This run uses the IHP SG13G2 PDK with a modified .lib file. The gates' delay, capacitance and power values were changed, so the results differ from those of the original IHP SG13G2. The other PDK files (.lef, .gds, wire RC) are unchanged.

### src/rtl/bob_alloc_arb.sv
// bob_alloc_arb: shares the single BOB allocation port between two thread front-ends.
// Latency: grant/ack are combinational (0 cycles); occupancy, rr and flush state update next cycle.
// Backpressure: a grant is accepted only with ~stall & ~doStall; requesters hold req until ack.
//
// Optional feature macro: BOB_ARB_STARVE_EN (per-thread wait counters force tie priority
// for a thread that has waited STARVE_MAX cycles; the STARVE_MAX parameter exists only then).
//
// Ports:
//   clk, rst              clock, synchronous active-high reset
//   req0/req1             per-thread allocation requests (held until acked)
//   ack0/ack1, ack_addr   accepted allocation and its BOB entry index (0 when nothing accepted)
//   new_en/new_thread     allocation request towards bob_addr
//   alloc_addr            entry index offered by bob_addr
//   stall, doStall        global stall / BOB full; either one blocks acceptance
//   doRetire/retire_thread one entry retires from the given thread
//   except/except_thread/except_both  flush one or both threads
//   cnt0/cnt1             per-thread occupancy
//   flushing              high while allocation is blocked after an exception
module bob_alloc_arb #(
    parameter int THR_LIMIT  = 32,
    parameter int FLUSH_CYC  = 3
`ifdef BOB_ARB_STARVE_EN
    ,
    parameter int STARVE_MAX = 8
`endif
) (
    input  logic       clk,
    input  logic       rst,
    input  logic       req0,
    input  logic       req1,
    output logic       ack0,
    output logic       ack1,
    output logic [5:0] ack_addr,
    output logic       new_en,
    output logic       new_thread,
    input  logic [5:0] alloc_addr,
    input  logic       stall,
    input  logic       doStall,
    input  logic       doRetire,
    input  logic       retire_thread,
    input  logic       except,
    input  logic       except_thread,
    input  logic       except_both,
    output logic [5:0] cnt0,
    output logic [5:0] cnt1,
    output logic       flushing
);

    localparam logic [5:0] LIMIT      = 6'(THR_LIMIT);
    localparam logic [2:0] FLUSH_LOAD = 3'(FLUSH_CYC - 1);

    typedef enum logic {
        RUN   = 1'b0,
        FLUSH = 1'b1
    } state_t;

    state_t     state;
    logic [2:0] flush_cnt;
    logic       rr;          // thread accepted last; the other thread wins the next tie
    logic       elig0;
    logic       elig1;
    logic       tie_thread;
    logic       acc;
    logic       ret0;
    logic       ret1;
    logic       clr0;
    logic       clr1;

    function automatic logic [5:0] step_cnt(input logic [5:0] c, input logic inc,
                                            input logic dec);
        logic [5:0] n;
        n = c;
        if (inc && !dec) begin
            n = c + 6'd1;
        end else if (dec && !inc && c != 6'd0) begin
            n = c - 6'd1;
        end
        return n;
    endfunction

`ifdef BOB_ARB_STARVE_EN
    logic [3:0] wait0;
    logic [3:0] wait1;
    logic       starved0;
    logic       starved1;

    assign starved0 = (wait0 >= 4'(STARVE_MAX));
    assign starved1 = (wait1 >= 4'(STARVE_MAX));
    // A starved thread beats rr; thread 0 wins when both are starved.
    assign tie_thread = starved0 ? 1'b0 : (starved1 ? 1'b1 : ~rr);

    // Waits count only cycles where the thread was eligible but lost; they saturate at 15.
    always_ff @(posedge clk) begin
        if (rst) begin
            wait0 <= '0;
            wait1 <= '0;
        end else begin
            if (ack0 || except) begin
                wait0 <= '0;
            end else if (elig0 && wait0 != 4'hF) begin
                wait0 <= wait0 + 4'd1;
            end
            if (ack1 || except) begin
                wait1 <= '0;
            end else if (elig1 && wait1 != 4'hF) begin
                wait1 <= wait1 + 4'd1;
            end
        end
    end
`else
    assign tie_thread = ~rr;
`endif

    // Grant path. The except term keeps any allocation from racing the flush.
    always_comb begin
        elig0      = ~rst & req0 & (cnt0 < LIMIT) & (state == RUN) & ~except;
        elig1      = ~rst & req1 & (cnt1 < LIMIT) & (state == RUN) & ~except;
        new_en     = elig0 | elig1;
        new_thread = (elig0 & elig1) ? tie_thread : elig1;
    end

    assign acc      = new_en & ~stall & ~doStall;
    assign ack0     = acc & ~new_thread;
    assign ack1     = acc & new_thread;
    assign ack_addr = acc ? alloc_addr : 6'd0;
    assign flushing = (state == FLUSH);

    assign ret0 = doRetire & ~retire_thread;
    assign ret1 = doRetire & retire_thread;
    assign clr0 = except & (except_both | ~except_thread);
    assign clr1 = except & (except_both | except_thread);

    // Flush window: FLUSH_CYC cycles of FLUSH after the last except.
    always_ff @(posedge clk) begin
        if (rst) begin
            state     <= RUN;
            flush_cnt <= '0;
        end else if (except) begin
            state     <= FLUSH;
            flush_cnt <= FLUSH_LOAD;
        end else if (state == FLUSH) begin
            if (flush_cnt == 3'd0) begin
                state <= RUN;
            end else begin
                flush_cnt <= flush_cnt - 3'd1;
            end
        end
    end

    // Occupancy; a flush of a thread overrides that thread's same-cycle alloc/retire.
    always_ff @(posedge clk) begin
        if (rst) begin
            cnt0 <= '0;
            cnt1 <= '0;
        end else begin
            cnt0 <= clr0 ? 6'd0 : step_cnt(cnt0, ack0, ret0);
            cnt1 <= clr1 ? 6'd0 : step_cnt(cnt1, ack1, ret1);
        end
    end

    always_ff @(posedge clk) begin
        if (rst) begin
            rr <= 1'b1;
        end else if (acc) begin
            rr <= new_thread;
        end
    end

`ifndef SYNTHESIS
    always_ff @(posedge clk) begin
        if (!rst && ret0 && !ack0 && cnt0 == 6'd0) begin
            $error("bob_alloc_arb: retire of thread 0 with zero occupancy");
        end
        if (!rst && ret1 && !ack1 && cnt1 == 6'd0) begin
            $error("bob_alloc_arb: retire of thread 1 with zero occupancy");
        end
    end
`endif

endmodule
### config.mk
export PLATFORM = ihp-sg13g2
export DESIGN_NAME = bob_alloc_arb
export DESIGN_NICKNAME = d
export VERILOG_FILES = /design/src/rtl/bob_alloc_arb.sv
export SDC_FILE = /design/constraint.sdc
export NUM_CORES = 1
export LEC_CHECK = 0
export ABC_CLOCK_PERIOD_IN_PS = 2100
export BUFFER_PORTS_ARGS = -buffer_cell sg13g2_buf_4
export CORE_MARGIN = 24
export CORE_UTILIZATION = 53
export DETAILED_ROUTE_END_ITERATION = 8
export GPL_ROUTABILITY_DRIVEN = 1
export LIB_FILES = /design/modified/sg13g2_stdcell_typ_1p20V_25C.lib
export PLACE_DENSITY = 0.87
export SYNTH_ARGS = -nofsm -noshare
export SYNTH_HDL_FRONTEND = slang
export SYNTH_SLANG_ARGS = --single-unit
### constraint.sdc
create_clock -name clk -period 2.1 [get_ports clk]
set_input_delay 0.105 -clock clk [delete_from_list [all_inputs] [get_ports clk]]
set_output_delay 0.105 -clock clk [all_outputs]
set_load 0.02 [all_outputs]
### ihp-sg13g2_excerpts/config.mk
# From ihp-sg13g2/config.mk (excerpt)
# The design's config.mk overrides what is set with ?=.
export DONT_USE_CELLS += \
sg13g2_lgcp_1 \
sg13g2_sighold \
sg13g2_slgcp_1 \
sg13g2_dfrbp_2
export IO_PLACER_V ?= Metal2
export IO_PLACER_H ?= Metal3
export MIN_ROUTING_LAYER    ?= Metal2
export MAX_ROUTING_LAYER    ?= Metal5
### ihp-sg13g2_excerpts/tech.lef
# From ihp-sg13g2/lef/sg13g2_tech.lef (excerpt)
LAYER Metal2
  TYPE ROUTING ;
  DIRECTION VERTICAL ;
  PITCH 0.48 ;
  WIDTH 0.20 ;
END Metal2
LAYER Metal3
  TYPE ROUTING ;
  DIRECTION HORIZONTAL ;
  PITCH 0.42 ;
  WIDTH 0.20 ;
END Metal3
LAYER Metal4
  TYPE ROUTING ;
  DIRECTION VERTICAL ;
  PITCH 0.48 ;
  WIDTH 0.20 ;
END Metal4
LAYER Metal5
  TYPE ROUTING ;
  DIRECTION HORIZONTAL ;
  PITCH 0.42 ;
  WIDTH 0.20 ;
END Metal5
# From ihp-sg13g2/lef/sg13g2_stdcell.lef (excerpt)
SITE CoreSite
  CLASS CORE ;
  SIZE 0.48 BY 3.78 ;
END CoreSite
### ihp-sg13g2_excerpts/setRC.tcl
# From ihp-sg13g2/setRC.tcl (excerpt)
# Resistance in kohm and capacitance in pF, per um of wire. Final timing uses extracted values instead.
set_layer_rc -layer Metal2 -resistance 2.53519E-03 -capacitance 1.69121E-04
set_layer_rc -layer Metal3 -resistance 1.54329E-03 -capacitance 1.82832E-04
set_layer_rc -layer Metal4 -resistance 6.31424E-04 -capacitance 1.66454E-04
set_layer_rc -layer Metal5 -resistance 6.84051E-04 -capacitance 8.57431E-05
set_wire_rc -signal -resistance 2.07259E-03 -capacitance 1.73072E-04
set_wire_rc -clock -resistance 2.48603E-03 -capacitance 1.44812E-04
### ihp-sg13g2_excerpts/modified/cells.lib
/* modified .lib (not the original values) */
/* Excerpt of the modified library that the flow read. Cells: for some kinds of gate, the type with
   the most instances after synthesis of the first run. Some cells of the worst setup path after
   synthesis of the first run are included. Some of that path's arcs have their delay table, with
   only the index points near the path's slews and loads. Where several tables fit an arc's edges,
   the slowest sets its delay; tables that set no delay on this path are left out. Further tables
   are examples, with their first few index points only. Everything else is left out. */
/* /design/modified/sg13g2_stdcell_typ_1p20V_25C.lib (modified) */
library (sg13g2_stdcell_typ_1p20V_25C) {
  delay_model : table_lookup;
  capacitive_load_unit (1,pf);
  leakage_power_unit : "1pW";
  time_unit : "1ns";
  voltage_unit : "1V";
  nom_voltage : 1.2;
  power_lut_template (POWER_7x7ds1) {
    variable_1 : input_transition_time;
    variable_2 : total_output_net_capacitance;
  }
  lu_table_template (TIMING_DELAY_7x7ds1) {
    variable_1 : input_net_transition;
    variable_2 : total_output_net_capacitance;
  }
  power_lut_template (passive_POWER_7x1ds1) {
    variable_1 : input_transition_time;
  }
  cell (sg13g2_a21oi_1) {
    area : 9.072;
    cell_leakage_power : 198.045;
    pin (Y) {
      direction : "output";
      function : "!((A1*A2)+B1)";
      max_capacitance : 0.3;
      timing () {
        related_pin : "A1";
        timing_sense : negative_unate;
        timing_type : combinational;
        cell_rise (TIMING_DELAY_7x7ds1) {
          index_1 ("0.0186, 0.0966, 0.174");
          index_2 ("0.001, 0.0234");
          values ( \
            "0.0548849, 0.209083", \
            "0.0849979, 0.24706", \
            "0.101482, 0.278989" \
          );
        }
      }
    }
    pin (A1) {
      direction : "input";
      capacitance : 0.00226044;
      rise_capacitance : 0.00223944;
      fall_capacitance : 0.00228144;
    }
    pin (A2) {
      direction : "input";
      capacitance : 0.00228712;
      rise_capacitance : 0.00232187;
      fall_capacitance : 0.00225237;
    }
    pin (B1) {
      direction : "input";
      capacitance : 0.00215872;
      rise_capacitance : 0.0022116;
      fall_capacitance : 0.00210584;
    }
  }
  cell (sg13g2_and2_1) {
    area : 9.072;
    cell_leakage_power : 240.818;
    pin (X) {
      direction : "output";
      function : "(A*B)";
      max_capacitance : 0.3;
      timing () {
        related_pin : "A";
        timing_sense : positive_unate;
        timing_type : combinational;
        cell_rise (TIMING_DELAY_7x7ds1) {
          index_1 ("0.0966, 0.174");
          index_2 ("0.001, 0.0234");
          values ( \
            "0.145761, 0.249003", \
            "0.177024, 0.281489" \
          );
        }
      }
    }
    pin (A) {
      direction : "input";
      capacitance : 0.00205947;
      rise_capacitance : 0.00206094;
      fall_capacitance : 0.002058;
    }
    pin (B) {
      direction : "input";
      capacitance : 0.00205426;
      rise_capacitance : 0.0020975;
      fall_capacitance : 0.00201102;
    }
  }
  cell (sg13g2_buf_1) {
    area : 7.2576;
    cell_leakage_power : 218.428;
    pin (X) {
      direction : "output";
      function : "A";
      max_capacitance : 0.3;
    }
    pin (A) {
      direction : "input";
      capacitance : 0.00172018;
      rise_capacitance : 0.00174247;
      fall_capacitance : 0.00169788;
    }
  }
  cell (sg13g2_buf_8) {
    area : 23.5872;
    pin (X) {
      direction : "output";
      function : "A";
      max_capacitance : 2.4;
      timing () {
        related_pin : "A";
        timing_sense : positive_unate;
        timing_type : combinational;
        cell_rise (TIMING_DELAY_7x7ds1) {
          index_1 ("0.0186, 0.0966");
          index_2 ("0.001, 0.1872");
          values ( \
            "0.0888339, 0.20465", \
            "0.148949, 0.266635" \
          );
        }
      }
    }
    pin (A) {
      direction : "input";
      capacitance : 0.00650999;
      rise_capacitance : 0.00661873;
      fall_capacitance : 0.00640127;
    }
  }
  cell (sg13g2_dfrbpq_1) {
    area : 48.9888;
    cell_leakage_power : 827.036;
    pin (Q) {
      direction : "output";
      function : "IQ";
      max_capacitance : 0.3;
      timing () {
        related_pin : "CLK";
        timing_sense : non_unate;
        timing_type : rising_edge;
        cell_fall (TIMING_DELAY_7x7ds1) {
          index_1 ("0.0186, 0.0966, 0.174");
          index_2 ("0.001, 0.0234, 0.039");
          values ( \
            "0.191313, 0.259306, 0.302226", \
            "0.237949, 0.306098, 0.349188", \
            "0.269299, 0.337413, 0.380456" \
          );
        }
      }
    }
    pin (CLK) {
      direction : "input";
      capacitance : 0.00274198;
      rise_capacitance : 0.00293966;
      fall_capacitance : 0.00251136;
      internal_power () {
        rise_power (passive_POWER_7x1ds1) {
          index_1 ("0.0186, 0.0966");
          values ( \
            "0.020547, 0.0198285" \
          );
        }
      }
    }
    pin (D) {
      direction : "input";
      capacitance : 0.00140542;
      rise_capacitance : 0.00139543;
      fall_capacitance : 0.00141542;
    }
    pin (RESET_B) {
      direction : "input";
      capacitance : 0.00503579;
      rise_capacitance : 0.00504562;
      fall_capacitance : 0.0050276;
    }
    ff (IQ,IQN) {
      clear : "RESET_B'";
      clocked_on : "CLK";
      next_state : "D";
    }
  }
  cell (sg13g2_inv_1) {
    area : 5.4432;
    cell_leakage_power : 114.666;
    pin (Y) {
      direction : "output";
      function : "!(A)";
      max_capacitance : 0.3;
    }
    pin (A) {
      direction : "input";
      capacitance : 0.00252336;
      rise_capacitance : 0.0025689;
      fall_capacitance : 0.00247782;
    }
  }
  cell (sg13g2_inv_4) {
    area : 10.8864;
    pin (Y) {
      direction : "output";
      function : "!(A)";
      max_capacitance : 1.2;
      timing () {
        related_pin : "A";
        timing_sense : negative_unate;
        timing_type : combinational;
        cell_rise (TIMING_DELAY_7x7ds1) {
          index_1 ("0.174, 0.3294");
          index_2 ("0.001, 0.0936, 0.156");
          values ( \
            "0.0463245, 0.195615, 0.257231", \
            "0.0560645, 0.258875, 0.336483" \
          );
        }
      }
    }
    pin (A) {
      direction : "input";
      capacitance : 0.00987457;
      rise_capacitance : 0.0100516;
      fall_capacitance : 0.00969742;
    }
  }
  cell (sg13g2_mux2_1) {
    area : 18.144;
    cell_leakage_power : 458.191;
    pin (X) {
      direction : "output";
      function : "(!S*A0)+(S*A1)";
      max_capacitance : 0.3;
      timing () {
        related_pin : "S";
        timing_sense : negative_unate;
        timing_type : combinational;
        when : "(A0 * !A1)";
        cell_fall (TIMING_DELAY_7x7ds1) {
          index_1 ("0.0186, 0.0966");
          index_2 ("0.001, 0.0234");
          values ( \
            "0.178803, 0.264042", \
            "0.22187, 0.307016" \
          );
        }
      }
      internal_power () {
        related_pin : "S";
        rise_power (POWER_7x7ds1) {
          index_1 ("0.0186, 0.0966");
          index_2 ("0.001, 0.0234, 0.039");
          values ( \
            "0.00998445, 0.0104031, 0.0104334", \
            "0.00988397, 0.0102814, 0.0103456" \
          );
        }
      }
    }
    pin (A0) {
      direction : "input";
      capacitance : 0.00205761;
      rise_capacitance : 0.00208903;
      fall_capacitance : 0.00202618;
    }
    pin (A1) {
      direction : "input";
      capacitance : 0.00213461;
      rise_capacitance : 0.00216591;
      fall_capacitance : 0.00210332;
    }
    pin (S) {
      direction : "input";
      capacitance : 0.00373723;
      rise_capacitance : 0.00377148;
      fall_capacitance : 0.00370298;
    }
  }
  cell (sg13g2_nand3_1) {
    area : 9.072;
    cell_leakage_power : 169.139;
    pin (Y) {
      direction : "output";
      function : "!(A*B*C)";
      max_capacitance : 0.3;
      internal_power () {
        related_pin : "C";
        rise_power (POWER_7x7ds1) {
          index_1 ("0.0186, 0.0966, 0.174");
          index_2 ("0.001, 0.0234");
          values ( \
            "0.0028639, 0.00287841", \
            "0.00260536, 0.00274848", \
            "0.00267829, 0.0026798" \
          );
        }
      }
    }
    pin (A) {
      direction : "input";
      capacitance : 0.00218863;
      rise_capacitance : 0.00221596;
      fall_capacitance : 0.00216129;
    }
    pin (B) {
      direction : "input";
      capacitance : 0.00228721;
      rise_capacitance : 0.00236733;
      fall_capacitance : 0.00220709;
    }
    pin (C) {
      direction : "input";
      capacitance : 0.00226417;
      rise_capacitance : 0.00235619;
      fall_capacitance : 0.00217215;
    }
  }
  cell (sg13g2_nand4_1) {
    area : 10.8864;
    pin (Y) {
      direction : "output";
      function : "!(A*B*C*D)";
      max_capacitance : 0.3;
      timing () {
        related_pin : "B";
        timing_sense : negative_unate;
        timing_type : combinational;
        cell_fall (TIMING_DELAY_7x7ds1) {
          index_1 ("0.0966, 0.174, 0.3294");
          index_2 ("0.001, 0.0234");
          values ( \
            "0.104873, 0.303723", \
            "0.124779, 0.336523", \
            "0.153541, 0.396174" \
          );
        }
      }
    }
    pin (A) {
      direction : "input";
      capacitance : 0.00218198;
      rise_capacitance : 0.00220588;
      fall_capacitance : 0.00215808;
    }
    pin (B) {
      direction : "input";
      capacitance : 0.00228786;
      rise_capacitance : 0.0023613;
      fall_capacitance : 0.0022144;
    }
    pin (C) {
      direction : "input";
      capacitance : 0.00230209;
      rise_capacitance : 0.0023852;
      fall_capacitance : 0.00221899;
    }
    pin (D) {
      direction : "input";
      capacitance : 0.0022795;
      rise_capacitance : 0.00237217;
      fall_capacitance : 0.00218684;
    }
  }
  cell (sg13g2_nor2_1) {
    area : 7.2576;
    cell_leakage_power : 165.847;
    pin (Y) {
      direction : "output";
      function : "!(A+B)";
      max_capacitance : 0.3;
    }
    pin (A) {
      direction : "input";
      capacitance : 0.00285824;
      rise_capacitance : 0.00283145;
      fall_capacitance : 0.00288503;
    }
    pin (B) {
      direction : "input";
      capacitance : 0.00274392;
      rise_capacitance : 0.0028132;
      fall_capacitance : 0.00267462;
    }
  }
  cell (sg13g2_nor3_2) {
    area : 16.3296;
    pin (Y) {
      direction : "output";
      function : "!(A+B+C)";
      max_capacitance : 0.6;
      timing () {
        related_pin : "A";
        timing_sense : negative_unate;
        timing_type : combinational;
        cell_rise (TIMING_DELAY_7x7ds1) {
          index_1 ("0.0186, 0.0966, 0.174");
          index_2 ("0.001, 0.0468, 0.078");
          values ( \
            "0.120091, 0.472162, 0.708346", \
            "0.163211, 0.519218, 0.756256", \
            "0.188813, 0.556606, 0.793713" \
          );
        }
      }
    }
    pin (A) {
      direction : "input";
      capacitance : 0.00541411;
      rise_capacitance : 0.00535228;
      fall_capacitance : 0.00547594;
    }
    pin (B) {
      direction : "input";
      capacitance : 0.00540669;
      rise_capacitance : 0.00540514;
      fall_capacitance : 0.00540823;
    }
    pin (C) {
      direction : "input";
      capacitance : 0.00523754;
      rise_capacitance : 0.00539856;
      fall_capacitance : 0.00507651;
    }
  }
  cell (sg13g2_o21ai_1) {
    area : 9.072;
    cell_leakage_power : 196.292;
    pin (Y) {
      direction : "output";
      function : "!((A1+A2)*B1)";
      max_capacitance : 0.3;
      timing () {
        related_pin : "A1";
        timing_sense : negative_unate;
        timing_type : combinational;
        cell_rise (TIMING_DELAY_7x7ds1) {
          index_1 ("0.0186, 0.0966");
          index_2 ("0.001, 0.0234");
          values ( \
            "0.110288, 0.368985", \
            "0.157325, 0.422453" \
          );
        }
      }
    }
    pin (A1) {
      direction : "input";
      capacitance : 0.00357384;
      rise_capacitance : 0.00367203;
      fall_capacitance : 0.00347566;
    }
    pin (A2) {
      direction : "input";
      capacitance : 0.00354104;
      rise_capacitance : 0.00373919;
      fall_capacitance : 0.00334288;
    }
    pin (B1) {
      direction : "input";
      capacitance : 0.00340221;
      rise_capacitance : 0.0034976;
      fall_capacitance : 0.00330682;
    }
  }
  cell (sg13g2_or3_1) {
    area : 12.7008;
    cell_leakage_power : 193.858;
    pin (X) {
      direction : "output";
      function : "(A+B+C)";
      max_capacitance : 0.3;
      timing () {
        related_pin : "A";
        timing_sense : positive_unate;
        timing_type : combinational;
        cell_rise (TIMING_DELAY_7x7ds1) {
          index_1 ("0.0186, 0.0966, 0.174");
          index_2 ("0.001, 0.0234");
          values ( \
            "0.0639108, 0.130875", \
            "0.104388, 0.171742", \
            "0.131907, 0.200342" \
          );
        }
      }
    }
    pin (A) {
      direction : "input";
      capacitance : 0.00223104;
      rise_capacitance : 0.00224014;
      fall_capacitance : 0.00222195;
    }
    pin (B) {
      direction : "input";
      capacitance : 0.00217376;
      rise_capacitance : 0.00220537;
      fall_capacitance : 0.00214216;
    }
    pin (C) {
      direction : "input";
      capacitance : 0.00206665;
      rise_capacitance : 0.00214948;
      fall_capacitance : 0.00198383;
    }
  }
  cell (sg13g2_tiehi) {
    area : 7.2576;
    cell_leakage_power : 94.0671;
    pin (L_HI) {
      direction : "output";
      function : "1";
    }
  }
  cell (sg13g2_xnor2_1) {
    area : 14.5152;
    cell_leakage_power : 385.639;
    pin (Y) {
      direction : "output";
      function : "!(A^B)";
      max_capacitance : 0.3;
      timing () {
        related_pin : "A";
        timing_sense : non_unate;
        timing_type : combinational;
        cell_rise (TIMING_DELAY_7x7ds1) {
          index_1 ("0.0186, 0.0966, 0.174");
          index_2 ("0.001, 0.0234");
          values ( \
            "0.0658193, 0.225562", \
            "0.0991447, 0.264485", \
            "0.119847, 0.298104" \
          );
        }
      }
    }
    pin (A) {
      direction : "input";
      capacitance : 0.00584666;
      rise_capacitance : 0.00588118;
      fall_capacitance : 0.00581214;
    }
    pin (B) {
      direction : "input";
      capacitance : 0.00529184;
      rise_capacitance : 0.00531399;
      fall_capacitance : 0.00526969;
    }
  }
}
# results with the modified .lib
==> Use of the excerpt's cells after synthesis of the first run <==
{ "synth_cell_usage": {"columns": ["lib_cell", "count", "total_area_um2"], "rows": [
  ["dfrbpq_1", 17, 832.8],
  ["nor2_1", 15, 108.9],
  ["nand3_1", 14, 127.0],
  ["and2_1", 13, 117.9],
  ["a21oi_1", 10, 90.7],
  ["mux2_1", 8, 145.2],
  ["o21ai_1", 8, 72.6],
  ["inv_1", 8, 43.5],
  ["nand4_1", 5, 54.4],
  ["buf_1", 3, 21.8],
  ["buf_8", 2, 47.2],
  ["or3_1", 2, 25.4],
  ["nor3_2", 1, 16.3],
  ["xnor2_1", 1, 14.5],
  ["inv_4", 1, 10.9],
  ["tiehi", 1, 7.3],
  ["other types (17)", 52, 580.5],
  ["all cells", 161, 2316.9]
]} }

==> Slew, load and delay along the worst setup path after synthesis of the first run <==
OpenSTA, ideal clock, no wires.
{ "synth_launch": {"path_kind": "flip-flop to flip-flop", "launch_clock_arrival_ns": 0.0000} }
{ "synth_arcs": {"columns": ["lib_cell", "arc", "edges", "in_slew_ns", "output_load_pF", "cell_delay_ns"], "rows": [
  ["dfrbpq_1", "CLK -> Q", "rise -> fall", 0.0000, 0.0364, 0.2840],
  ["nor3_2", "A -> Y", "fall -> rise", 0.1456, 0.0193, 0.3247],
  ["nand4_1", "B -> Y", "rise -> fall", 0.2760, 0.0198, 0.3381],
  ["inv_4", "A -> Y", "fall -> rise", 0.2895, 0.0311, 0.1151],
  ["and2_1", "A -> X", "rise -> rise", 0.0988, 0.0066, 0.1726],
  ["buf_8", "A -> X", "rise -> rise", 0.0631, 0.0142, 0.1314],
  ["mux2_1", "A1 -> X", "rise -> rise", 0.0363, 0.0038, 0.1168],
  ["mux2_1", "S -> X", "rise -> fall", 0.0456, 0.0014, 0.1953]
]} }
{ "synth_path_end": {"arrival_ns": 1.6779, "t_required_ns": 1.9445, "path_slack_ns": 0.2666} }

# results with the modified .lib
==> results of run 1 <==
[cells by family after synthesis]
kind of cell / synth area share
XOR/XNOR: 0.00626
flip-flops: 0.359
multiplexers: 0.0713
other: 0.00313
AND/OR/NAND/NOR: 0.374
AO/OA/AOI/OAI: 0.109
buffers and inverters: 0.0767
[layout by cell type (no fill, tap or decap), types with 6 or more instances in the layout]
cell type,n
tiehi,17
buf_1,7
inv_1,8
and3_1,6
nor2_1,15
buf_4,42
nand2_1,8
dfrbpq_1,17
a21oi_1,10
nand3_1,14
o21ai_1,8
mux2_1,8
and2_1,13
[state kept, by name, summed over array words and instances, names as in the netlist]
| name | cells |
|---|---|
| flush_cnt | 3 |
| flushing | 1 |
| rr | 1 |
| cnt1 | 6 |
| cnt0 | 6 |
[layer usage]
layer | vias to the layer above | track usage | part of all wire
Metal5 | - | 0 | 0.0033
Metal4 | 2 | 0.00148 | 0.059
Metal3 | 69 | 0.0720 | 0.33
Metal2 | 619 | 0.174 | 0.61
Metal1 | 690 | - | -
[area by class of cell]
| class | instances | area share |
|---|---|---|
| clock buffers | 8 | 0.0293 |
| repair buffers | 46 | 0.203 |
| flip-flops and latches | 17 | 0.274 |
| tie cells | 17 | 0.0406 |
| inverters | 9 | 0.0179 |
| multi-input cells | 127 | 0.435 |
[Yosys cell counts (2+ instances only)]
| library cell | number |
|---|---|
| a21o_1 | 3 |
| or3_1 | 2 |
| a22oi_1 | 2 |
| nor4_1 | 5 |
| nor2b_1 | 6 |
| nand3_1 | 14 |
| a221oi_1 | 2 |
| buf_8 | 2 |
| nor2_1 | 15 |
| inv_1 | 8 |
| o21ai_1 | 8 |
| mux2_1 | 8 |
| dfrbpq_1 | 17 |
| and3_1 | 6 |
| and2_1 | 13 |
| nor3_1 | 5 |
| nand3b_1 | 2 |
| a21oi_1 | 10 |
| or2_1 | 2 |
| nand2b_1 | 5 |
| nand2_1 | 8 |
| buf_1 | 3 |
| nand4_1 | 5 |
[metrics by stage]
| step | instance area [sq um] | total power (W) | util | hold slack, ns |
|---|---|---|---|---|
| floorplan | 2430 | 0.000877 | - | 0.264 |
| global placement | 2900 | 0.000910 | 0.730 | 0.369 |
| detailed placement | 2900 | 0.000913 | 0.730 | 0.386 |
| CTS | 3000 | 0.00115 | 0.754 | 0.0466 |
| global route | 3040 | 0.00118 | 0.764 | 0.0413 |
| finish | 3040 | 0.00115 | 0.764 | 0.0567 |
[worst max path at each step]
| stage | slack (ns) | from | endpoint |
|---|---|---|---|
| after global placement | 0.35 | flushing | cnt1[1] |
| after CTS | 0.08 | flushing | ack_addr[0] |
| final | 0.20 | flushing | cnt0[1] |
| after global routing | 0.07 | flushing | cnt0[1] |
| after detailed placement | 0.21 | flushing | cnt1[1] |
| after floorplan | 0.27 | flushing | cnt1[1] |
[worst max-delay path: cells and delay by family (launching register included)]
family	cells	cell delay [ns]
buffers and inverters	1	0.25
AND/OR/NAND/NOR	2	0.38
flip-flops	1	0.32
AO/OA/AOI/OAI	1	0.36
multiplexers	2	0.47
[where the power goes]
part | switching [W] | total (W) | internal [W]
logic | 0.0000314 | 0.0000882 | 0.0000567
registers | 0.00000321 | 0.000807 | 0.000804
clock network | 0.0000780 | 0.000257 | 0.000179
[repair_timing]
item | in CTS | in global routing
resized for setup | 1 | 3
hold buffers | 0 | 0
pin swaps | 0 | 1
setup endpoints to repair | 6 | 11
setup buffers | 0 | 3
==> metrics.csv, run 1 <==
stage,metric,value,unit
placement,Place WS,0.210,ns
global_routing,grt ovf,0,
timing,slew at the pin closest to its max-slew limit,0.447,ns
global_routing,first-pass GRT wire length,8.23,mm
global_routing,antenna violations before repair,0,
yosys,Synth warnings,1,
cts,clk slew on worst S/H paths,0.10,ns
route,Initial DRT Pass Iterations,4,
route,DRT Metal2 WL,3.29,mm
die,Core ar.,3980,sq um
yosys,ranking of synthesized cells by area,"dfrbpq_1, mux2_1, nand3_1",
timing,Final Hold Vio Count,0,
cts,clock sink count,17,
critical_path,Crit-path slowest cell,a221oi_1,
hold_path,worst min path class,input port to register,
pwr,Worst VDD drop,0.00382,V
timing,max frequency,527,MHz
route,wire per inst,24.2,um
die,Initial Util,0.583,
global_routing,Overall Global Routing Usage,0.0587,
cts,TritonCTS clock tree,done,
timing,Max-slew headroom,0.822,
cts,H-tree lvl count,2,
die,Rows,16,
timing,final setup violation count,0,
route,Detail Route Metal4 WL,322,um
cts,Clock Latency Late Sink,0.31,ns
yosys,post-synth top area share,0.359,
critical_path,Reg2Reg Depth,6,
critical_path,R2R setup slack,0.20,ns
cells_and_area,share of cells above drive strength 1,0.246,
die,I/O pin cnt,40,
cells_and_area,Antenna Cells,0,
timing,max-fanout violation count,0,
route,DR iter-0 viols,128,
placement,DP HPWL,4.39,mm
yosys,synthesized instance count,161,
critical_path,CP Launch Type,register,
global_routing,largest net degree at the start of global routing,9,
route,DR vias,1380,
cts,Clock Tree Root,buf_2,
route,DR DRC count,0,
route,Via density,6.16,
cells_and_area,layout net count,240,
critical_path,CP max FO,7,
yosys,Synth Cell Area,2320,sq um
cts,maximum clock path buffer count,2,
critical_path,RR Endpoint,cnt0[1],
cells_and_area,non-filler instance count after layout,224,
yosys,syn avg cell area,14.4,sq um
route,Metal3 routed WL,1.80,mm
cells_and_area,Register Area,833,sq um
run_status,status,completed,
pwr,Pleak,147,nW
die,die width,114,um
placement,port bufs,39,
hold_path,hold wc startpoint,except,
timing,RSZ-0062 raised after global routing,false,
hold_path,Hold Path Stages,3,
cts,Num CTS Buffers,5,
critical_path,critical path capture point type,register,
die,Die Ht,114,um
die,Tapcell Cnt,0,
critical_path,"Req. time, crit path",2.28,ns
pwr,pwr dens,379,nW/um^2
die,DIE AREA,13000,sq um
job,# Max-Cap Violations,0,
critical_path,"slowest stage delay, CP",0.36,ns
critical_path,"Arr. time, crit path",2.08,ns
critical_path,reg2reg start,flushing,
cells_and_area,fill count,160,
timing,Clock Skew,0.0182,ns
route,post-route ant nets,0,
timing,setup ws final,0.202,ns
critical_path,WS Path Type,register to register,
timing,Sum Neg Setup Slack,0,ns
timing,min Tclk post-route,1.90,ns
yosys,Synth area leader,dfrbpq_1,
yosys,main flop type after synthesis,dfrbpq_1,
yosys,"Distinct cells, synth",33,
timing,max-slew violation count,0,
route,Post-Route WL,5.42,mm
hold_path,hold endpoint,flush_cnt[1],
placement,routability cong.,0.485,
placement,Inst Count DP,213,
yosys,"Seq/Total Area, Yosys",0.359,
critical_path,Most common cell on crit path,mux2_1,
cells_and_area,multi-input logic area,1320,sq um
cells_and_area,Syn-to-layout area delta,31.1,%
global_routing,vias in the first global route,1272,
timing,fin crit share,0.904,
yosys,Synth Register Bits,17,
critical_path,worst-path cell chain,nor3_2 > buf_1 > nand3_1 > a221oi_1 > mux2_1 > mux2_1,
(Power assumes the default switching activity.)
==> inputs of run 2 (changes only) <==
==> config.mk (replaced) <==
export PLATFORM = ihp-sg13g2
export DESIGN_NAME = bob_alloc_arb
export DESIGN_NICKNAME = d
export VERILOG_FILES = /design/src/rtl/bob_alloc_arb.sv
export SDC_FILE = /design/constraint.sdc
export NUM_CORES = 1
export LEC_CHECK = 0
export ABC_CLOCK_PERIOD_IN_PS = 1690
export BUFFER_PORTS_ARGS = -buffer_cell sg13g2_buf_4
export CORE_MARGIN = 24
export CORE_UTILIZATION = 48
export DETAILED_ROUTE_END_ITERATION = 8
export GPL_ROUTABILITY_DRIVEN = 1
export LIB_FILES = /design/modified/sg13g2_stdcell_typ_1p20V_25C.lib
export PLACE_DENSITY = 0.83
export SYNTH_ARGS = -nofsm -noshare
export SYNTH_HDL_FRONTEND = slang
export SYNTH_SLANG_ARGS = --single-unit
==> constraint.sdc (replaced) <==
create_clock -name clk -period 1.69 [get_ports clk]
set_input_delay 0.0845 -clock clk [delete_from_list [all_inputs] [get_ports clk]]
set_output_delay 0.0845 -clock clk [all_outputs]
set_load 0.02 [all_outputs]
# results with the modified .lib
==> run 2 against run 1 <==
Effect of this change: critical path depth did not move; register-to-register slack worse by 0.27 ns; highest routed layer is now Metal4; clock-buffer cell count is the same; power is 25% higher; first-iteration DRC count fell by 13%; sequential share of layout area decreased by 1.7 points; setup slack got worse by 0.28 ns; final area rose by 7.3%; flip-flop and latch count did not move; routed wire length is 6.6% higher; cell count grew 7.6%; global-route usage down 0.10 points; the flow now finishes with violations (setup timing); largest cell class unchanged.
==> metrics.csv, run 2 (synthesis results as in run 1) <==
stage,metric,value,unit,change
run_status,status,finished with violations,,
run_status,failing checks,setup timing,,
timing,final setup violation count,11,,+11
global_routing,GR Util Metal3,0.0748,,+0.00280
route,DR vias,1403,,+1.7%
global_routing,Metal2 usage,0.167,,-0.00712
timing,Final Hold Vio Count,0,,unchanged
pwr,pwr dens,443,nW/um^2,+17%
die,Core ar.,4440,sq um,+12%
route,Via density,5.82,,-5.5%
placement,DP Area,2960,sq um,+2.1%
route,DR iter-0 viols,112,,-13%
die,Rows,17,,+1
timing,setup ws final,-0.0786,ns,-0.280 ns
pwr,Pleak,177,nW,+20%
timing,slew at the pin closest to its max-slew limit,0.414,ns,-0.0328 ns
global_routing,vias in the first global route,1385,,+8.9%
critical_path,CP Launch Type,register,,
cells_and_area,"commonest non-fill, non-tap cell in the layout",buf_4,,
global_routing,grt ovf,0,,unchanged
placement,Inst Count DP,221,,+3.8%
cts,H-tree lvl count,2,,unchanged
global_routing,largest net degree at the start of global routing,9,,unchanged
timing,max-fanout violation count,0,,unchanged
cells_and_area,largest registers,"cnt0 x6, cnt1 x6, flush_cnt x3",,
critical_path,WS Path Type,register to output pin,,
timing,fin crit share,1.05,,
job,# Max-Cap Violations,0,,unchanged
die,Die Ht,117,um,+2.9%
timing,Clock Skew,0.00577,ns,-0.0125 ns
cells_and_area,Syn-to-layout area delta,40.7,%,
critical_path,reg2reg start,flushing,,
cts,Num CTS Buffers,5,,unchanged
timing,max-slew violation count,0,,unchanged
global_routing,Metal4 global-route usage,0,,-0.00148
cts,maximum clock path buffer count,2,,unchanged
critical_path,critical path capture point type,output pin,,
hold_path,worst min path class,input port to register,,
cells_and_area,final instance area,3260,sq um,+7.3%
critical_path,CP max FO,6,,-1
cells_and_area,share of cells above drive strength 1,0.266,,+0.0200
route,DR DRC count,0,,unchanged
critical_path,R2R setup slack,-0.07,ns,-0.27 ns
cells_and_area,layout net count,257,,+7.1%
route,post-route ant nets,0,,unchanged
pwr,Worst VDD drop,0.00604,V,+58%
placement,routability cong.,0.482,,-0.56%
cts,TritonCTS clock tree,done,,
timing,RSZ-0062 raised after global routing,true,,
die,DIE AREA,13800,sq um,+6.0%
route,wire per inst,24.0,um,-0.92%
hold_path,hold wc startpoint,except,,
die,die width,117,um,+2.9%
cells_and_area,Antenna Cells,0,,unchanged
route,Initial DRT Pass Iterations,4,,unchanged
critical_path,"Arr. time, crit path",1.68,ns,-0.40 ns
die,Initial Util,0.522,,-0.0609
cells_and_area,most frequent cells in the layout,"buf_4, buf_1, tiehi",,
global_routing,Overall Global Routing Usage,0.0577,,-0.00101
placement,DP HPWL,4.41,mm,+0.45%
cts,"Hold-fix buffers, CTS",0,,unchanged
timing,max frequency,565,MHz,
hold_path,Hold Path Stages,3,,unchanged
timing,Max-slew headroom,0.835,,+0.0131
placement,port bufs,39,,unchanged
cts,clock sink count,17,,unchanged
cts,Clock Latency Late Sink,0.31,ns,about the same
critical_path,Reg2Reg Depth,7,,+1
placement,Place WS,0.0296,ns,-0.181 ns
timing,min Tclk post-route,1.77,ns,
route,Post-Route WL,5.78,mm,+6.6%
hold_path,hold endpoint,flushing,,
cts,clk slew on worst S/H paths,0.09,ns,about the same
critical_path,RR Endpoint,cnt1[1],,
global_routing,first-pass GRT wire length,8.94,mm,+8.7%
cells_and_area,non-filler instance count after layout,241,,+7.6%
global_routing,antenna violations before repair,0,,unchanged
die,Tapcell Cnt,0,,unchanged
global_routing,grt peak-use layer,Metal2,,
cts,Clock Tree Root,buf_2,,
timing,Hold WS,0.0537,ns,-0.00299 ns
critical_path,"Req. time, crit path",1.61,ns,-0.67 ns
die,I/O pin cnt,40,,unchanged
## run 2: metrics by stage
step                total power, W   util  TNS [ns]
floorplan                  0.00109      -   -0.0435
global placement           0.00114  0.667         0
detailed placement         0.00114  0.667         0
CTS                        0.00144  0.716    -0.996
global route               0.00148  0.734     -2.81
finish                     0.00145  0.734    -0.565
## run 2: timing repair
action	in CTS	in global routing
resized for setup	14	7
setup endpoints to repair	7	21
pin swaps	9	10
endpoints found under the hold margin	0	0
setup buffers	6	11
## run 2: layer usage
layer / vias up / part of all wire / wire, um
Metal4: 0 / 0.038 / 221
Metal1: 722 / - / -
Metal2: 625 / 0.62 / 3560
Metal3: 56 / 0.35 / 1990
Metal5: - / 0 / 0
## run 2: power breakdown
group          switching, W  total, W  internal (W)
registers        0.00000303   0.00100       0.00100
logic             0.0000428  0.000126     0.0000832
clock network     0.0000930  0.000315      0.000222
## run 2: layout make-up
class                           instances  area, sq um
Fill cell                             201         1180
Clock buffer                            8         88.9
Tie cell                               17          123
Sequential cell                        17          838
Timing Repair Buffer                   63          835
Multi-Input combinational cell        127         1320
Inverter                                9         56.2
## run 2: critical path: stages (launching register included)
cell,delay [ns]
dfrbpq_2,0.27
nor3_2,0.16
buf_2,0.21
o21ai_1,0.14
nor2b_2,0.21
and2_1,0.23
buf_8,0.15
## run 2: worst max-delay path by stage
stage,start,endpoint,slack (ns),depth (start not counted)
2_1_floorplan,flushing,cnt1[1],-0.04,7
3_3_place_gp,except,ack_addr[4],0.11,7
3_5_place_dp,except,ack_addr[4],0.03,7
4_1_cts,flushing,ack_addr[4],-0.11,6
5_1_grt,flushing,ack_addr[3],-0.25,6
6_report,flushing,ack_addr[1],-0.08,6
==> inputs of run 3 (changes only) <==
==> config.mk (replaced) <==
export PLATFORM = ihp-sg13g2
export DESIGN_NAME = bob_alloc_arb
export DESIGN_NICKNAME = d
export VERILOG_FILES = /design/src/rtl/bob_alloc_arb.sv
export SDC_FILE = /design/constraint.sdc
export NUM_CORES = 1
export LEC_CHECK = 0
export ABC_CLOCK_PERIOD_IN_PS = 2100
export BUFFER_PORTS_ARGS = -buffer_cell sg13g2_buf_4
export CELL_PAD_IN_SITES_DETAIL_PLACEMENT = 0
export CELL_PAD_IN_SITES_GLOBAL_PLACEMENT = 1
export CORE_ASPECT_RATIO = 0.75
export CORE_MARGIN = 24
export CORE_UTILIZATION = 44
export DETAILED_ROUTE_END_ITERATION = 8
export GPL_ROUTABILITY_DRIVEN = 1
export LIB_FILES = /design/modified/sg13g2_stdcell_typ_1p20V_25C.lib
export PLACE_DENSITY = 0.93
export SYNTH_ARGS = -nofsm -noshare
export SYNTH_HDL_FRONTEND = slang
export SYNTH_SLANG_ARGS = --single-unit
==> constraint.sdc (replaced) <==
create_clock -name clk -period 2.1 [get_ports clk]
set_input_delay 0.105 -clock clk [delete_from_list [all_inputs] [get_ports clk]]
set_output_delay 0.105 -clock clk [all_outputs]
set_load 0.02 [all_outputs]
# results with the modified .lib
==> run 3 against run 2 <==
Effect of this change: the run now ends clean; critical endpoint is now cnt1[1]; final area down 6.1%; worst hold slack better by 0.022 ns; clock power up 5%; critical path depth up 1; flip-flop and latch count unchanged; cell count down 6.2%; power down 14%.
==> metrics.csv, run 3 (synthesis results as in run 1) <==
stage,metric,value,unit,change
timing,max-slew violation count,0,,unchanged
timing,max frequency,513,MHz,
die,Die Ht,111,um,-5.6%
placement,DP Area,2910,sq um,-1.8%
route,wire per inst,23.8,um,-0.58%
route,Detail Route Metal4 WL,132,um,-40%
die,Tapcell Cnt,0,,unchanged
critical_path,worst-path cell chain,nor3_2 > buf_1 > nand4_1 > inv_4 > and2_1 > mux2_1 > mux2_1,,
route,Initial DRT Pass Iterations,4,,unchanged
timing,setup ws final,0.152,ns,+0.230 ns
critical_path,CP Launch Type,register,,
route,Metal3 routed WL,2.64,mm,+32%
cells_and_area,most frequent cells in the layout,"buf_4, dfrbpq_1, tiehi",,
cts,Clock Latency Late Sink,0.31,ns,about the same
pwr,Worst VDD drop,0.00477,V,-21%
placement,DP HPWL,4.50,mm,+2.1%
global_routing,first-pass GRT wire length,8.64,mm,-3.4%
die,Core ar.,4740,sq um,+6.6%
cts,"Hold-fix buffers, CTS",0,,unchanged
pwr,pwr dens,404,nW/um^2,-8.9%
route,DRT Metal2 WL,2.62,mm,-26%
hold_path,worst min path class,input port to register,,
placement,Place WS,0.194,ns,+0.165 ns
critical_path,"Arr. time, crit path",2.12,ns,+0.44 ns
placement,routability cong.,0.579,,+20%
cells_and_area,largest registers,"cnt0 x6, cnt1 x6, flush_cnt x3",,
cts,TritonCTS clock tree,done,,
cts,Num CTS Buffers,5,,unchanged
cells_and_area,layout net count,242,,-5.8%
die,I/O pin cnt,40,,unchanged
pwr,Sw Ratio,0.0933,,-0.00275
critical_path,critical path capture point type,register,,
timing,max-fanout violation count,0,,unchanged
route,DR DRC count,0,,unchanged
die,Rows,15,,-2
route,Via density,5.86,,+0.63%
cts,Clock Tree Root,buf_4,,
job,# Max-Cap Violations,0,,unchanged
cts,maximum clock path buffer count,2,,unchanged
pwr,Pleak,214,nW,+21%
global_routing,Overall Global Routing Usage,0.0521,,-0.00560
global_routing,grt ovf,0,,unchanged
timing,Hold WS,0.0757,ns,+0.0220 ns
die,DIE AREA,14600,sq um,+5.9%
timing,Max-slew headroom,0.796,,-0.0385
critical_path,Most common cell on crit path,mux2_1,,
cts,clk slew on worst S/H paths,0.07,ns,-0.02 ns
pwr,Clock power frac,0.269,,+0.051
timing,RSZ-0062 raised after global routing,false,,
cts,clock sink count,17,,unchanged
global_routing,antenna violations before repair,0,,unchanged
route,post-route ant nets,0,,unchanged
cells_and_area,share of cells above drive strength 1,0.230,,-0.0355
timing,Clock Skew,0.00899,ns,+0.00322 ns
pwr,power share of the sequential group,0.659,,-0.036
cells_and_area,Antenna Cells,0,,unchanged
pwr,Gate power share,0.072,,-0.015
timing,Sum Neg Setup Slack,0,ns,+0.565 ns
critical_path,Crit-path slowest cell,nand4_1,,
die,Initial Util,0.489,,-0.0324
cells_and_area,non-filler instance count after layout,226,,-6.2%
timing,fin crit share,0.928,,
run_status,status,completed,,
timing,slew at the pin closest to its max-slew limit,0.511,ns,+0.0966 ns
pwr,Int Power,0.00112,W,-14%
cells_and_area,final instance area,3060,sq um,-6.1%
route,DR vias,1324,,-5.6%
pwr,Psw,0.000115,W,-17%
placement,Inst Count DP,214,,-3.2%
cells_and_area,"commonest non-fill, non-tap cell in the layout",buf_4,,
route,DR iter-0 viols,69,,-38%
global_routing,vias in the first global route,1329,,-4.0%
timing,final setup violation count,0,,-11
route,Post-Route WL,5.39,mm,-6.8%
critical_path,WS Path Type,register to register,,
global_routing,largest net degree at the start of global routing,9,,unchanged
critical_path,"slowest stage delay, CP",0.33,ns,+0.06 ns
critical_path,CP max FO,7,,+1
timing,min Tclk post-route,1.95,ns,
critical_path,"Req. time, crit path",2.27,ns,+0.66 ns
cts,H-tree lvl count,2,,unchanged
cells_and_area,fill count,245,,+22%
placement,port bufs,39,,unchanged
die,die width,132,um,+12%
cells_and_area,Syn-to-layout area delta,32.1,%,
timing,Final Hold Vio Count,0,,unchanged
==> run 3: cell types whose count changed in the layout (fill, tap and decap cells not counted), sizes merged <==
cell | previous run | this run
buf | 71 | 56
==> run 3: routing by layer <==
layer | share of wire | GRT usage | up-vias
Metal2 | 0.49 | 0.123 | 600
Metal3 | 0.49 | 0.0894 | 29
Metal4 | 0.024 | 0 | 0
Metal1 | - | - | 695
Metal5 | 0 | 0 | -
==> run 3: critical path, delay by kind of cell, from the launching register on <==
family        cells  cell delay (ns)
buf+inv           2             0.34
flops             1             0.29
simple gates      3             0.80
mux               2             0.38
==> run 3: cell type report <==
class	instances	area (sq um)	area share
clock buffers	8	116	0.0379
tie cells	17	123	0.0403
inverters	9	54.4	0.0178
repair buffers	48	631	0.206
flip-flops and latches	17	833	0.272
multi-input cells	127	1300	0.426
==> run 3: timing repair <==
| item | in CTS | in global routing |
|---|---|---|
| gates resized for setup | 1 | 0 |
| pin swaps | 0 | 2 |
| setup buffers | 0 | 4 |
| endpoints found under the setup margin | 6 | 7 |
==> run 3: metrics by stage <==
stage	total power (W)	util
after floorplan	0.000877	-
after global routing	0.00126	0.646
final	0.00124	0.646
after CTS	0.00123	0.640
after detailed placement	0.000915	0.615
after global placement	0.000913	0.615
==> run 3: worst paths after layout <==
kind                                   start      endpoint  slack (ns)  cells after the start
worst max-delay path                flushing       cnt1[1]        0.15                      7
worst min-delay path                  except  flush_cnt[1]        0.08                      3
worst max register to register      flushing       cnt1[1]        0.15                      7
worst min register to register  flush_cnt[0]  flush_cnt[0]        0.40                      2
==> run 3: power groups by stage <==
stage	logic (W)	registers (W)	clock network (W)
2_1_floorplan	0.0000475	0.000830	0
3_3_place_gp	0.0000839	0.000829	0
3_5_place_dp	0.0000853	0.000829	0
4_1_cts	0.0000863	0.000814	0.000332
5_1_grt	0.0000961	0.000813	0.000347
6_report	0.0000895	0.000814	0.000332
